`src/rtl/alu_sequencer.sv`:
```
// alu_sequencer: accepts one register-file instruction at a time, drives an external ALU, writes back and returns the result.
module alu_sequencer #(
    parameter int WIDTH = 4,
    parameter int OPW   = 3,
    parameter int AW    = 2
) (
    input  logic             clk,
    input  logic             rst,
    input  logic             cmd_valid,
    output logic             cmd_ready,
    input  logic             cmd_ld,
    input  logic [OPW-1:0]   cmd_op,
    input  logic [AW-1:0]    cmd_rd,
    input  logic [AW-1:0]    cmd_rs1,
    input  logic [AW-1:0]    cmd_rs2,
    input  logic             cmd_imm_en,
    input  logic [WIDTH-1:0] cmd_imm,
    output logic [WIDTH-1:0] alu_a,
    output logic [WIDTH-1:0] alu_b,
    output logic [OPW-1:0]   alu_op,
    input  logic [WIDTH-1:0] alu_out,
    output logic             rsp_valid,
    input  logic             rsp_ready,
    output logic [WIDTH-1:0] rsp_data,
    output logic             busy
);
    typedef enum logic [1:0] {IDLE, EXEC, RESP} state_t;

    state_t           r_state;
    state_t           w_next;
    logic             w_accept;
    logic [WIDTH-1:0] r_regs [2**AW];
    logic [AW-1:0]    r_rd;
    logic [WIDTH-1:0] r_alu_a;
    logic [WIDTH-1:0] r_alu_b;
    logic [OPW-1:0]   r_alu_op;
    logic [WIDTH-1:0] r_rsp_data;

    assign alu_a    = r_alu_a;
    assign alu_b    = r_alu_b;
    assign alu_op   = r_alu_op;
    assign rsp_data = r_rsp_data;

    always_ff @(posedge clk) begin
        if (rst) r_state <= IDLE;
        else     r_state <= w_next;
    end

    always_comb begin
        w_next    = r_state;
        cmd_ready = r_state == IDLE;
        rsp_valid = r_state == RESP;
        busy      = r_state != IDLE;
        w_accept  = cmd_valid && r_state == IDLE;
        case (r_state)
            IDLE:    if (w_accept) w_next = cmd_ld ? RESP : EXEC;
            EXEC:    w_next = RESP;
            RESP:    if (rsp_ready) w_next = IDLE;
            default: w_next = IDLE;
        endcase
    end

    // Operands are sampled at accept, so sources always see pre-write register values.
    always_ff @(posedge clk) begin
        if (rst) begin
            for (int i = 0; i < 2**AW; i++) r_regs[i] <= '0;
            r_rd       <= '0;
            r_alu_a    <= '0;
            r_alu_b    <= '0;
            r_alu_op   <= '0;
            r_rsp_data <= '0;
        end else begin
            if (w_accept && cmd_ld) begin
                r_regs[cmd_rd] <= cmd_imm;
                r_rsp_data     <= cmd_imm;
            end
            if (w_accept && !cmd_ld) begin
                r_alu_a  <= r_regs[cmd_rs1];
                r_alu_b  <= cmd_imm_en ? cmd_imm : r_regs[cmd_rs2];
                r_alu_op <= cmd_op;
                r_rd     <= cmd_rd;
            end
            if (r_state == EXEC) begin
                r_regs[r_rd] <= alu_out;
                r_rsp_data   <= alu_out;
            end
        end
    end
endmodule

```
`config.mk`:
```
export PLATFORM = ihp-sg13g2
export DESIGN_NAME = alu_sequencer
export DESIGN_NICKNAME = d
export VERILOG_FILES = /design/src/rtl/alu_sequencer.sv
export SDC_FILE = /design/constraint.sdc
export NUM_CORES = 1
export LEC_CHECK = 0
export ABC_CLOCK_PERIOD_IN_PS = 1400
export BUFFER_PORTS_ARGS = -buffer_cell sg13g2_buf_1
export CELL_PAD_IN_SITES_DETAIL_PLACEMENT = 0
export CELL_PAD_IN_SITES_GLOBAL_PLACEMENT = 2
export CORE_ASPECT_RATIO = 0.5
export CORE_MARGIN = 20
export CORE_UTILIZATION = 38
export DETAILED_ROUTE_END_ITERATION = 10
export GPL_TIMING_DRIVEN = 0
export MAX_ROUTING_LAYER = Metal4
export PLACE_DENSITY = 0.83
export SLEW_MARGIN = 0
export SYNTH_ARGS = -nofsm -noshare
export SYNTH_HDL_FRONTEND = slang
export SYNTH_SLANG_ARGS = --single-unit
export TNS_END_PERCENT = 20
```
`constraint.sdc`:
```
create_clock -name clk -period 1.4 [get_ports clk]
set_input_delay 0 -clock clk [delete_from_list [all_inputs] [get_ports clk]]
set_output_delay 0 -clock clk [all_outputs]
set_load 0.02 [all_outputs]
```
Word level (Yosys, flattened, before mapping)
Memory sizes are Yosys's and may differ from the RTL's. A register that Yosys moved wholly into a read port is not among the register bits.
Cells that the tools add are included.
{"block": "op_classes", "n_eq_ne": 4, "muxes": 21, "n_reduce_logical": 10}
{"op": "$mux 4", "count": 5}
{"op": "$mux 1", "count": 10}
{"op": "$mux 2", "count": 5}
{"op": "$reduce_or 4->1", "count": 2}
{"op": "$pmux 2 s3", "count": 1}
{"op": "$ne 2x1->1 const B", "count": 2}
{"op": "$reduce_bool 2->1", "count": 2}
{"op": "$logic_and 1x1->1", "count": 3}
{"op": "$eq 2x1->1 const B", "count": 1}
{"op": "$eq 2x2->1 const B", "count": 1}
{"op": "$logic_not 2->1", "count": 1}
{"op": "$reduce_and 2->1", "count": 1}
{"op": "$logic_not 1->1", "count": 1}
{"block": "word_totals", "regBits": 15, "mem_bits_rw": 16, "elab_cells": 41, "mem_count": 1}
{"memory": "r_regs", "words": 4, "width": 4, "rd": 2, "rd_ports_with_merged_regs": 1, "wr": 4, "line": "32", "rtl": "logic [WIDTH-1:0] r_regs [2**AW];"}

Depth between registers and ports, before layout
{"block": "logic_depth", "word_depth": 9, "ltp_mapped": 6}

Worst setup path after synthesis
Ideal clock, no wire load.
{"block": "synth_timing", "kind": "reg2reg", "from": "reg r_state[1]", "to": "mem r_regs[2][0]", "t_arrival_ns": 1.062, "t_required_ns": 1.278, "path_slack_ns": 0.216, "stages_incl_launch_ff": 6, "path_buffers": 1, "path_cell_list": "dfrbpq_1 -> buf_8 -> nor2_2 -> nand3b_1 -> a221oi_1 -> mux2_1"}
{"element": "start: declaration", "line": "29", "rtl": "state_t r_state;"}
{"element": "start signal: assignment", "line": "46", "rtl": "else r_state <= w_next;"}
{"element": "end: declaration", "line": "32"}

==> impl_metrics.env <==
export IMPL_crit_chain="buf_8 > buf_4 > nor2b_1 > buf_2 > buf_4 > nand2_1 > a221oi_1 > buf_4 > mux2_1"
export IMPL_start_util_pct=40.04
export IMPL_dp_cells=261
export IMPL_min_path_cells=4
export IMPL_drv_fanout=0
export IMPL_status="finished clean"
export IMPL_drtPass1Iterations=4
export IMPL_hold_end="rsp_data[2]$_SDFFE_PP0P_"
export IMPL_setup_violations_final=0
export IMPL_max_freq_mhz=778.3
export IMPL_portBuffers=38
export IMPL_cp_start_kind="register"
export IMPL_p_per_area_nw_per_um2=489.4
export IMPL_io_pin_count=41
export IMPL_wl_per_cell_um=25.31
export IMPL_crit_start="r_state[1]$_SDFFE_PP0P_"
export IMPL_timing_hold_ws_ps=67.84
export IMPL_gr_usage_all_layers_pct=7.938
export IMPL_crit_top_cell="buf_4"
export IMPL_cts_tree="done"
export IMPL_cts_made_buffers=9
export IMPL_vias=1538
export IMPL_drt_iter0_drc=39
export IMPL_clk_pin_slew_ps=40
export IMPL_dpl_hpwl_um=5767
export IMPL_cts_sinks=35
export IMPL_place_gp_congestion=0.5877
export IMPL_routed_via_density=5.285
export IMPL_synth_seq_cells=35
export IMPL_cp_max_fo=8
export IMPL_r2r_start="r_state[1]$_SDFFE_PP0P_"
export IMPL_synthCells=181
export IMPL_yosysUniqueCellTypes=26
export IMPL_htree_levels=3
export IMPL_drc_errors=0
export IMPL_worstPathArrival_ps=1400
export IMPL_place_ws_ps=-260.8
export IMPL_netlist_area_um2=3458
export IMPL_core_um2=8637
export IMPL_period_share_pct=91.78
export IMPL_final_cell_mix="55 x buf_1, 35 x tiehi, 34 x dfrbpq_1"
export IMPL_chipHeight_um=107.5
export IMPL_antenna_cells=0
export IMPL_clockBufferDepth=2
export IMPL_die_x_um=174.9
export IMPL_path_class="reg2reg"
export IMPL_rows=17
export IMPL_max_cap_violations=0
export IMPL_grt_pass1_vias=1684
export IMPL_drv_slew=0
export IMPL_ir_drop_mv=4.111
export IMPL_rsz0062_at_grt="no"
export IMPL_slew_headroom_pct=92.04
export IMPL_yosysSeqAreaShare_pct=49.58
export IMPL_antenna_found_initial=0
export IMPL_syn_to_final_growth_pct=27.86
export IMPL_reg2reg_to="r_regs[1][2]$_SDFFCE_PN0P_"
export IMPL_min_path_type="in2reg"
export IMPL_mostFrequentLayoutCell="buf_1"
export IMPL_dieArea_um2=18800
export IMPL_insertion_delay_ps=230
export IMPL_period_needed_ps=1285
export IMPL_cp_slowest_cell="dfrbpq_1"
export IMPL_ff2ff_setup_slack_ps=120
export IMPL_synth_area_per_cell_um2=19.11
export IMPL_placed_cell_area_um2=4039
export IMPL_p_leak_nw=277.3
export IMPL_wirelength_um=7364
export IMPL_clockRootBuffer="buf_4"
export IMPL_worstSetupEndpointType="register"
export IMPL_grt_start_max_net_pins=9
export IMPL_grt_overflow=0
export IMPL_worstRegToRegCells=9
export IMPL_grt_pass1_wl_um=11410
export IMPL_slowest_delay_ps=180
export IMPL_clock_skew_ps=3.876
export IMPL_finalWorstSetupSlack_ps=115.1
export IMPL_final_cells=291
export IMPL_critical_path_required_ps=1510
export IMPL_drtAntennaViolNets=0
export IMPL_tightest_slew_ps=199.7
export IMPL_ys_warn_count=1
export IMPL_hold_violations=0
export IMPL_final_area_um2=4422
export IMPL_nWellTaps=0
export IMPL_worstHoldStart="alu_out[2]"
export IMPL_drive_above_1_share_pct=8.247
export IMPL_final_net_count=311
## kinds of logic after synthesis
logic type,after synthesis,synth area share [%]
compound gates,32,9.181
mux,28,19.31
flops,35,49.58
other cells,1,0.2099
simple gates,71,18.47
buf+inv,14,3.253
## cell usage after synthesis, drive strengths merged
cell	number	share of area, %
mux2	20	10
and3	4	1.5
buf	9	2.5
and2	2	0.52
dfrbpq	35	50
nor2b	14	3.7
tiehi	1	0.21
nor2	13	2.8
inv	5	0.79
mux4	8	8.8
nand2	20	4.2
or2	1	0.26
nand2b	6	1.6
nand3b	4	1.5
a21o	4	1.5
a221oi	2	0.84
nand4	1	0.31
a22oi	1	0.31
nor4	1	0.63
nor3	5	1.5
a21oi	15	3.9
o21ai	10	2.6
## worst max-delay path by stage
stage	endpoint	slack (ps)	cells past startpoint
2_1_floorplan	r_regs[2][0]$_SDFFCE_PN0P_	220	5
5_1_grt	r_regs[2][1]$_SDFFCE_PN0P_	10	9
6_report	r_regs[1][2]$_SDFFCE_PN0P_	120	9
3_5_place_dp	r_regs[1][2]$_SDFFCE_PN0P_	-260	8
3_3_place_gp	r_regs[1][2]$_SDFFCE_PN0P_	-70	5
4_1_cts	r_regs[3][3]$_DFFE_PP_	1	8
## routing by layer
| layer | GRT usage, % | vias to the layer above | part of all wire (%) | wire length, um |
|---|---|---|---|---|
| Metal3 | 9.346 | 13 | 46 | 3403 |
| Metal2 | 13.90 | 672 | 53 | 3903 |
| Metal4 | 0 | 0 | 0.76 | 56 |
| Metal1 | - | 853 | - | - |
| Metal5 | - | - | 0 | 0 |
## through the flow
stage	util (%)	power [mW]	TNS, ps
2_1_floorplan	-	1.581	0
3_3_place_gp	46.09	1.649	-393.1
3_5_place_dp	46.76	1.658	-2439
4_1_cts	50.29	2.169	0
5_1_grt	51.20	2.253	0
6_report	51.20	2.164	0
## repair_timing
action | 4_1_cts | 5_1_grt
endpoints found under the setup margin | 16 | 22
setup buffers | 3 | 7
gates cloned | 0 | 0
pin swaps | 4 | 3
resized for setup | 1 | 5
hold endpoints to repair | 6 | 0
hold buffers | 6 | 0
## sequential cells by signal, indices dropped and copies added (netlist names)
register / cells
r_regs: 16
alu_a: 4
alu_b: 4
rsp_data: 4
alu_op: 3
r_rd: 2
r_state: 2
## worst max-delay path, delay by kind of cell, from the launching register on
family	cells	cell delay, ps
buf+inv	5	530
compound gates	1	160
mux	1	160
flops	1	180
simple gates	2	130
## where the power goes
part / internal (mW) / total [mW] / switching, mW
registers: 1.40 / 1.41 / 0.0143
logic: 0.121 / 0.252 / 0.131
clock network: 0.246 / 0.498 / 0.251
## area by class of cell
cell class / instances / area (um^2)
clock buffers: 9 / 130.6
flip-flops and latches: 35 / 1716
plain buffers: 9 / 85.28
multi-input cells: 131 / 1628
fillers: 525 / 4215
repair buffers: 62 / 553.4
clock inverters: 5 / 27.22
inverters: 5 / 27.22
tie cells: 35 / 254.0
Power figures use the tool's default switching activity.
